### src/rtl/wb_arb_pkg.sv
// wb_arb_pkg: shared types, limits and round-robin scan helper for the Wishbone arbiter
package wb_arb_pkg;
  localparam int ARB_MAX_MASTERS = 8;
  localparam int ARB_IDX_W = $clog2(ARB_MAX_MASTERS);
  typedef enum logic {IDLE, OWNED} arb_state_e;
  function automatic logic [ARB_IDX_W-1:0] rr_next(input logic [ARB_MAX_MASTERS-1:0] req,
                                                   input logic [ARB_IDX_W-1:0] last);
    logic [ARB_IDX_W-1:0] c;
    logic found;
    rr_next = last;
    found = 1'b0;
    for (int i = 1; i <= ARB_MAX_MASTERS; i++) begin
      c = last + ARB_IDX_W'(i);
      if (!found && req[c]) begin
        rr_next = c;
        found = 1'b1;
      end
    end
  endfunction
endpackage

### src/rtl/wb_arbiter_rr_if.sv
// wb_arb_if: request/response and grant signals between the masters and the arbiter
interface wb_arb_if #(parameter int NUMM = 3) ();
  localparam int IW = $clog2(NUMM);
  logic [NUMM-1:0] cyc_i;
  logic [NUMM-1:0] stb_i;
  logic            bus_ack_i;
  logic            bus_err_i;
  logic [NUMM-1:0] gnt_o;
  logic [IW-1:0]   gnt_idx_o;
  logic            busy_o;
  logic            to_err_o;
  modport slave (input cyc_i, stb_i, bus_ack_i, bus_err_i,
                 output gnt_o, gnt_idx_o, busy_o, to_err_o);
  modport master (output cyc_i, stb_i, bus_ack_i, bus_err_i,
                  input gnt_o, gnt_idx_o, busy_o, to_err_o);
endinterface

### src/rtl/wb_arbiter_rr_pick.sv
// wb_arb_rr_pick: combinational round-robin picker, previous owner at lowest priority
module wb_arb_rr_pick
  import wb_arb_pkg::*;
#(
  parameter int NUMM = 3,
  localparam int IW = $clog2(NUMM)
) (
  input  logic [NUMM-1:0] req,
  input  logic [IW-1:0]   last,
  output logic            valid,
  output logic [NUMM-1:0] sel,
  output logic [IW-1:0]   idx
);
  // Zero-padding req to the maximum width leaves the modulo-NUMM scan order unchanged
  assign valid = |req;
  assign idx = IW'(rr_next(ARB_MAX_MASTERS'(req), ARB_IDX_W'(last)));
  assign sel = valid ? NUMM'(1) << idx : '0;
endmodule

### src/rtl/wb_arbiter_rr.sv
// wb_arbiter_rr: round-robin Wishbone bus-ownership arbiter; WB_ARB_TIMEOUT_EN enables the stall watchdog
module wb_arbiter_rr
  import wb_arb_pkg::*;
#(
  parameter int NUMM = 3,
  parameter int TIMEOUT = 255
) (
  input logic     clk,
  input logic     rst_n,
  wb_arb_if.slave bus
);
  localparam int IW = $clog2(NUMM);
  arb_state_e state_q, state_d;
  logic [NUMM-1:0] gnt_q, gnt_d, pick_sel;
  logic [IW-1:0] idx_q, idx_d, last_q, last_d, pick_idx;
  logic pick_valid, arb;
  wb_arb_rr_pick #(.NUMM(NUMM)) u_pick (
    .req(bus.cyc_i), .last(last_q), .valid(pick_valid), .sel(pick_sel), .idx(pick_idx)
  );
  assign arb = state_q == IDLE || !bus.cyc_i[idx_q];
  // Re-arbitrate only when idle or the owner has released cyc; otherwise hold everything
  always_comb begin
    state_d = arb ? (pick_valid ? OWNED : IDLE) : state_q;
    gnt_d = arb ? pick_sel : gnt_q;
    idx_d = arb && pick_valid ? pick_idx : idx_q;
    last_d = arb && pick_valid ? pick_idx : last_q;
  end
  // Grant registers; last starts at NUMM-1 so master 0 wins the first contention
  always_ff @(posedge clk) begin
    if (!rst_n) begin
      state_q <= IDLE;
      gnt_q <= '0;
      idx_q <= '0;
      last_q <= IW'(NUMM - 1);
    end else begin
      state_q <= state_d;
      gnt_q <= gnt_d;
      idx_q <= idx_d;
      last_q <= last_d;
    end
  end
  assign bus.gnt_o = gnt_q;
  assign bus.gnt_idx_o = idx_q;
  assign bus.busy_o = |gnt_q;
`ifdef WB_ARB_TIMEOUT_EN
  localparam int CW = $clog2(TIMEOUT + 1);
  logic [CW-1:0] cnt_q, cnt_d;
  logic to_q, to_d, stall, hit;
  // Count owner cycles left unanswered; a response, idle stb or grant change restarts the count
  always_comb begin
    stall = state_q == OWNED && gnt_d == gnt_q && bus.stb_i[idx_q] && !bus.bus_ack_i && !bus.bus_err_i;
    hit = stall && cnt_q == CW'(TIMEOUT - 1);
    cnt_d = stall && !hit ? cnt_q + 1'b1 : '0;
    to_d = hit;
  end
  // Watchdog counter and one-cycle timeout pulse
  always_ff @(posedge clk) begin
    if (!rst_n) begin
      cnt_q <= '0;
      to_q <= 1'b0;
    end else begin
      cnt_q <= cnt_d;
      to_q <= to_d;
    end
  end
  assign bus.to_err_o = to_q;
`else
  logic unused_wd;
  assign unused_wd = &{1'b0, bus.stb_i, bus.bus_ack_i, bus.bus_err_i, 32'(TIMEOUT)};
  assign bus.to_err_o = 1'b0;
`endif
endmodule
### src/flat_wrapper.sv
// flat-port wrapper written by rule: the top's interface ports become plain ports
module wb_arbiter_rr_flat import wb_arb_pkg::*;
#(
  parameter int NUMM = 3,
  parameter int TIMEOUT = 255
)
  (clk, rst_n, bus_cyc_i, bus_stb_i, bus_bus_ack_i, bus_bus_err_i, bus_gnt_o, bus_gnt_idx_o, bus_busy_o, bus_to_err_o);
  wb_arb_if #(.NUMM(NUMM)) bus_i ();
  input logic clk;
  input logic rst_n;
  input wire logic [$bits(bus_i.cyc_i)-1:0] bus_cyc_i;
  input wire logic [$bits(bus_i.stb_i)-1:0] bus_stb_i;
  input wire logic [$bits(bus_i.bus_ack_i)-1:0] bus_bus_ack_i;
  input wire logic [$bits(bus_i.bus_err_i)-1:0] bus_bus_err_i;
  output wire logic [$bits(bus_i.gnt_o)-1:0] bus_gnt_o;
  output wire logic [$bits(bus_i.gnt_idx_o)-1:0] bus_gnt_idx_o;
  output wire logic [$bits(bus_i.busy_o)-1:0] bus_busy_o;
  output wire logic [$bits(bus_i.to_err_o)-1:0] bus_to_err_o;
  assign bus_i.cyc_i = bus_cyc_i;
  assign bus_i.stb_i = bus_stb_i;
  assign bus_i.bus_ack_i = bus_bus_ack_i;
  assign bus_i.bus_err_i = bus_bus_err_i;
  assign bus_gnt_o = bus_i.gnt_o;
  assign bus_gnt_idx_o = bus_i.gnt_idx_o;
  assign bus_busy_o = bus_i.busy_o;
  assign bus_to_err_o = bus_i.to_err_o;
  wb_arbiter_rr #(.NUMM(NUMM), .TIMEOUT(TIMEOUT)) u_core (.clk(clk), .rst_n(rst_n), .bus(bus_i));
endmodule
### config.mk
export PLATFORM = ihp-sg13g2
export DESIGN_NAME = wb_arbiter_rr_flat
export DESIGN_NICKNAME = d
export VERILOG_FILES = /design/src/rtl/wb_arb_pkg.sv /design/src/rtl/wb_arbiter_rr_if.sv /design/src/rtl/wb_arbiter_rr_pick.sv /design/src/rtl/wb_arbiter_rr.sv /design/src/flat_wrapper.sv
export SDC_FILE = /design/constraint.sdc
export NUM_CORES = 1
export LEC_CHECK = 0
export BUFFER_PORTS_ARGS = -buffer_cell sg13g2_buf_1
export CAP_MARGIN = 0
export CORE_AREA = 20 20 83 86
export CTS_CLUSTER_DIAMETER = 50
export DETAILED_ROUTE_END_ITERATION = 8
export DIE_AREA = 0 0 103 106
export HOLD_SLACK_MARGIN = 0.08
export SYNTH_ARGS = -nofsm -noshare
export SYNTH_HDL_FRONTEND = slang
export SYNTH_SLANG_ARGS = --single-unit
### constraint.sdc
create_clock -name clk -period 1.49 [get_ports clk]
set_input_delay 0.298 -clock clk [delete_from_list [all_inputs] [get_ports clk]]
set_output_delay 0.298 -clock clk [all_outputs]
set_load 0.005 [all_outputs]
# [After elaboration in Yosys (flattened, before gate mapping)]
# Cells that the tools add are included.
[totals] register_bits=8 inputBits=10 out_inout_bits=7 word_cells=76
[classes] n_addsub=7 order_cmp=9 shifts=1 n_mux=35 bitwise=1 n_reduce_logical=19
[ops] op="$lt 3x4->1 const B" n=7
[ops] op="$bmux 1 s3" n=7
[ops] op="$mux 1" n=17
[ops] op="$mux 2" n=8
[ops] op="$add 2x3->3 const B" n=4
[ops] op="$logic_and 1x1->1" n=8
[ops] op="$logic_not 1->1" n=8
[ops] op="$add 2x2->3 const B" n=2
[ops] op="$reduce_or 3->1" n=2
[ops] op="$bmux 1 s2" n=2
[ops] op="$lt 2x4->1 const B" n=1
[ops] op="$add 2x1->3 const B" n=1
[ops] op="$lt 2x3->1 const B" n=1
[ops] op="$mux 3" n=1
[ops] op="$shl 1x2->3 const A" n=1
[ops] op="$logic_or 1x1->1" n=1
[ops] op="$not 1->1" n=1

# [Longest topological paths before layout]
[logic_depth] word_depth=27 depth_mapped=4 depth_no_buf=4

# [Hierarchy]
# Synthesis repeated with hierarchy kept, for this count alone.
[hier_totals] hier_cells=64 hier_area_um2=901.7
[modules_own_cells] mod="wb_arbiter_rr" instances=1 cells_each=44 area_per_inst_um2=729.4 seq_area_each_um2=342.9
[modules_own_cells] mod="wb_arb_rr_pick" instances=1 cells_each=20 area_per_inst_um2=172.4 seq_area_each_um2=0.0

# [Worst setup path before layout]
# No wires, ideal clock.
[synth_path] kind="input to register" startpoint="in bus_cyc_i[0]" endpoint="reg u_core.gnt_q[0] (netlist: u_core.bus.gnt_o[0])" setup_time_ns=0.117 arrival_time_ns=0.943 required_time_ns=1.373 path_slack_ns=0.431 path_stages=4 n_path_buf=0 cell_sequence="mux2_1 -> a221oi_1 -> and2_1 -> a21o_1"
[synth_between] elab_chain_len=26 elab_cells_between_ends=52 classes_between="1 x shift; 34 x mux; 17 x reduce/logical"
[synth_lines] item="start, declared" line="flat_wrapper.sv:11" text="input wire logic [$bits(bus_i.cyc_i)-1:0] bus_cyc_i;"
[synth_lines] item="$bmux 1 s3" line="wb_arb_pkg.sv:14" text="if (!found && req[c]) begin"
[synth_lines] item="$mux 1 (implied by the code)" line="wb_arb_pkg.sv:14"
[synth_lines] item="$mux 1" line="wb_arb_pkg.sv:14"
[synth_lines] item="$logic_not 1->1" line="wb_arb_pkg.sv:14"
[synth_lines] item="$logic_and 1x1->1" line="wb_arb_pkg.sv:14"
[synth_lines] item="$mux 1" line="wb_arb_pkg.sv:14"
[synth_lines] item="$logic_not 1->1" line="wb_arb_pkg.sv:14"
[synth_lines] item="$logic_and 1x1->1" line="wb_arb_pkg.sv:14"
[synth_lines] item="[... 10 more ...]"
[synth_lines] item="$logic_not 1->1" line="wb_arb_pkg.sv:14"
[synth_lines] item="$logic_and 1x1->1" line="wb_arb_pkg.sv:14"
[synth_lines] item="$mux 1" line="wb_arb_pkg.sv:14"
[synth_lines] item="$logic_not 1->1" line="wb_arb_pkg.sv:14"
[synth_lines] item="$logic_and 1x1->1" line="wb_arb_pkg.sv:14"
[synth_lines] item="$mux 2" line="wb_arb_pkg.sv:14"
[synth_lines] item="$shl 1x2->3" line="wb_arbiter_rr_pick.sv:17" text="assign sel = valid ? NUMM'(1) << idx : '0;"
[synth_lines] item="$mux 3" line="wb_arbiter_rr_pick.sv:17"
[synth_lines] item="end signal, assigned" line="wb_arbiter_rr.sv:37" text="gnt_q <= gnt_d;"
[synth_lines] item="end, declared" line="wb_arbiter_rr.sv:14" text="logic [NUMM-1:0] gnt_q, gnt_d, pick_sel;"
# Several ways; a longest one is shown, not always the timed one. The select of a mux whose other input is x is not followed.
# A chain may end at the register's enable or synchronous reset.

# [Final worst setup path]
[layout_path] startpoint="reg u_core.last_q[0]" endpoint="reg u_core.last_q[0]"
[layout_between] elab_chain_len=25 elab_cells_between_ends=52 classes_between="7 x add/sub; 31 x mux; 14 x reduce/logical"
[layout_lines] item="start, declared" line="wb_arbiter_rr.sv:15" text="logic [IW-1:0] idx_q, idx_d, last_q, last_d, pick_idx;"
[layout_lines] item="start signal, assigned" line="wb_arbiter_rr.sv:34" text="last_q <= IW'(NUMM - 1);"
[layout_lines] item="start signal, assigned" line="wb_arbiter_rr.sv:39" text="last_q <= last_d;"
[layout_lines] item="$add 2x1->3" line="wb_arb_pkg.sv:13" text="c = last + ARB_IDX_W'(i);"
[layout_lines] item="$bmux 1 s3" line="wb_arb_pkg.sv:14"
[layout_lines] item="$mux 1 (implied by the code)" line="wb_arb_pkg.sv:14"
[layout_lines] item="$mux 1" line="wb_arb_pkg.sv:14"
[layout_lines] item="$logic_not 1->1" line="wb_arb_pkg.sv:14"
[layout_lines] item="$logic_and 1x1->1" line="wb_arb_pkg.sv:14"
[layout_lines] item="$mux 1" line="wb_arb_pkg.sv:14"
[layout_lines] item="$logic_not 1->1" line="wb_arb_pkg.sv:14"
[layout_lines] item="[... 9 more ...]"
[layout_lines] item="$logic_and 1x1->1" line="wb_arb_pkg.sv:14"
[layout_lines] item="$mux 1" line="wb_arb_pkg.sv:14"
[layout_lines] item="$logic_not 1->1" line="wb_arb_pkg.sv:14"
[layout_lines] item="$logic_and 1x1->1" line="wb_arb_pkg.sv:14"
[layout_lines] item="$mux 1" line="wb_arb_pkg.sv:14"
[layout_lines] item="$logic_not 1->1" line="wb_arb_pkg.sv:14"
[layout_lines] item="$logic_and 1x1->1" line="wb_arb_pkg.sv:14"
[layout_lines] item="$mux 2 *" line="wb_arb_pkg.sv:14"
# Mark *: on every way between the ends. The rest lies on a longest branch, timed or not. The select of a mux whose other input is x is not followed.

==> results.sh <==
export IMPL_status="finished clean"
export IMPL_yosys_top_cells_area="dfrbpq_1, a21oi_1, nand2b_1"
export IMPL_final_area_um2=846
export IMPL_fmax_ghz=0.898
export IMPL_cp_start_kind="flop"
export IMPL_io_pins=17
export IMPL_antenna_found_initial=0
export IMPL_worstSetupPathType="flop to flop"
export IMPL_cpPeakStageDelay_ps=260
export IMPL_dr_pass1_iters=2
export IMPL_finalSetupTns_ps=0
export IMPL_cp_arrival_ps=1140
export IMPL_crit_cells=5
export IMPL_post_route_period_util_pct=74.7
export IMPL_ys_types=19
export IMPL_placementRows=16
export IMPL_cts_max_path_buffers=2
export IMPL_cp_cell_sequence="mux2_1, a221oi_1, buf_1, o21ai_1, a21oi_1"
export IMPL_rsz0062_at_grt="no"
export IMPL_dp_hpwl_mm=1.06
export IMPL_postCtsResizedCells=0
export IMPL_critPathSlowestCell="a221oi_1"
export IMPL_fin_util_pct=22.4
export IMPL_cts_sinks=7
export IMPL_drt_initial_drc_count=21
export IMPL_reg2reg_slack_ps=380
export IMPL_cts_tree="built"
export IMPL_overflow=0
export IMPL_end_kind="flop"
export IMPL_viasPerCell=4.96
export IMPL_n_tap_cell=0
export IMPL_syn_avg_cell_area_um2=14.7
export IMPL_cts_root_buf="buf_2"
export IMPL_core_area_um2=3770
export IMPL_synth_top_cell_area_share_pct=48.7
export IMPL_grt_pass1_vias=344
export IMPL_cp_required_ps=1510
export IMPL_startpoint="u_core.last_q[0]$_SDFFE_PN0P_"
export IMPL_ys_ff_latch=7
export IMPL_critPathBufInv=1
export IMPL_seqCellArea_um2=343
export IMPL_grt_max_degree=7
export IMPL_area_growth_pct=20.1
export IMPL_clk_pin_slew_worst_paths_ps=50
export IMPL_insertion_delay_ps=150
export IMPL_gp_congestion=0.494
export IMPL_relSlewSlack_pct=89.4
export IMPL_slew_violations=0
export IMPL_skew_ps=6.22
export IMPL_ant_nets=0
export IMPL_rr_endpoint="u_core.last_q[0]$_SDFFE_PN0P_"
export IMPL_power_density_nw_per_um2=509
export IMPL_dieHeight_um=106
export IMPL_io_buffers=10
export IMPL_cellLeakagePower_uw=0.182
export IMPL_placed_area_um2=813
export IMPL_dr_wl_metal4_um=0
export IMPL_syn_area_um2=704
export IMPL_die_x_um=103
export IMPL_n_fill_cell=283
export IMPL_final_common_cell="buf_1"
export IMPL_r2r_cells=5
export IMPL_synth_cells=48
export IMPL_critPathCapture="u_core.last_q[0]$_SDFFE_PN0P_"
export IMPL_via_count=332
export IMPL_metal3WireLength_um=682
export IMPL_n_antenna_cell=0
export IMPL_postCtsSetupRepairBufs=0
export IMPL_multi_input_area_um2=310
export IMPL_path_delay_family="compound AO/OA/AOI/OAI gates"
export IMPL_ys_seq_area_share_pct=48.7
export IMPL_layout_drive_gt1_share_pct=4.48
export IMPL_setup_viol=0
export IMPL_holdCritPathClass="input pin to flop"
export IMPL_post_drt_wl_per_cell_um=18.9
export IMPL_grt_usage_pct=1.87
export IMPL_ys_warn_count=1
export IMPL_fin_nets=78
export IMPL_reg2reg_from="u_core.last_q[0]$_SDFFE_PN0P_"
export IMPL_ir_drop_mv=3.24
export IMPL_numCtsBuffers=3
export IMPL_fp_dieArea_um2=10900
export IMPL_final_cell_mix="buf_1, dfrbpq_1, tiehi"
export IMPL_hold_viol=0
export IMPL_metal2Wirelength_um=583
export IMPL_grt_pass1_wl_mm=2.11
export IMPL_drc=0
export IMPL_holdBufCountCts=0
export IMPL_wl_mm=1.27
export IMPL_max_slew_worst_pin_slew_ps=265
export IMPL_start_util_pct=18.7
export IMPL_h_tree_depth=1
export IMPL_finalCriticalPeriod_ps=1110
export IMPL_maxCapViolations=0
export IMPL_synth_area_leader_cell="dfrbpq_1"
export IMPL_critPathMaxFanout=6
export IMPL_drv_fanout=0
[metal layers]
metal	share of wire (%)	up-vias	GRT usage, %
Metal2	46	139	3.95
Metal3	54	0	3.55
Metal4	0	0	0
Metal1	-	193	-
Metal5	0	-	0
[worst register-to-register path, delay by kind of cell, from the launching register on]
| kind | cells | stage delay, ps |
|---|---|---|
| buffers and inverters | 1 | 150 |
| DFF | 1 | 240 |
| muxes | 1 | 200 |
| AOI/OAI and AO/OA | 3 | 400 |
[kinds of logic after synthesis]
family / share of synthesized area (%)
AO/OA/AOI/OAI: 16.0
buffers and inverters: 5.16
flip-flops: 48.7
multiplexers: 2.58
other: 2.06
AND/OR/NAND/NOR: 25.5
[sequential cells by signal (all words and copies together), names as in the netlist]
name and count:
u_core.bus.gnt_o 3, u_core.last_q 2, u_core.state_q 1, u_core.bus.gnt_idx_o 1
[worst min path at each step]
stage	from	endpoint	slack, ps	depth (start not counted)
floorplan	u_core.last_q[0]$_SDFFE_PN0P_	u_core.last_q[0]$_SDFFE_PN0P_	330	2
global placement	u_core.bus.gnt_idx_o[1]$_SDFFE_PN0P_	u_core.bus.gnt_idx_o[1]$_SDFFE_PN0P_	340	2
detailed placement	u_core.bus.gnt_idx_o[1]$_SDFFE_PN0P_	u_core.bus.gnt_idx_o[1]$_SDFFE_PN0P_	360	2
CTS	rst_n	u_core.last_q[1]$_SDFFE_PN1P_	290	2
global route	rst_n	u_core.last_q[1]$_SDFFE_PN1P_	300	2
finish	rst_n	u_core.last_q[1]$_SDFFE_PN1P_	300	2
[synth_stat cells, drive strengths merged]
cell type	n
nor2	5
o21ai	3
dfrbpq	7
nand2b	4
and2	2
mux2	1
nor3	3
inv	4
or2	2
a22oi	2
nand2	1
tiehi	1
buf	2
a21oi	4
a221oi	1
tielo	1
nand3	1
a21o	1
nor2b	3
[metrics by stage]
stage	hold slack [ps]	setup WS, ps	instances	total power, uW
3_3_place_gp	343	297	63	348
6_report	297	377	67	430
5_1_grt	304	261	67	453
3_5_place_dp	358	283	63	350
4_1_cts	294	358	67	434
2_1_floorplan	325	431	54	326
[power breakdown]
group	internal, uW	switching [uW]	total, uW
clock	41.7	42.5	84.4
combinational	29.3	33.7	63.0
sequential	274	8.84	283
total	345	85.0	430
[layout make-up]
type / count / area share [%]
flip-flops and latches: 7 / 40.6
multi-input cells: 33 / 36.7
repair buffers: 11 / 9.44
tie cells: 8 / 6.87
clock buffers: 3 / 3.22
inverters: 4 / 2.58
clock inverters: 1 / 0.644
No activity file was read; power rests on OpenSTA's default activity.
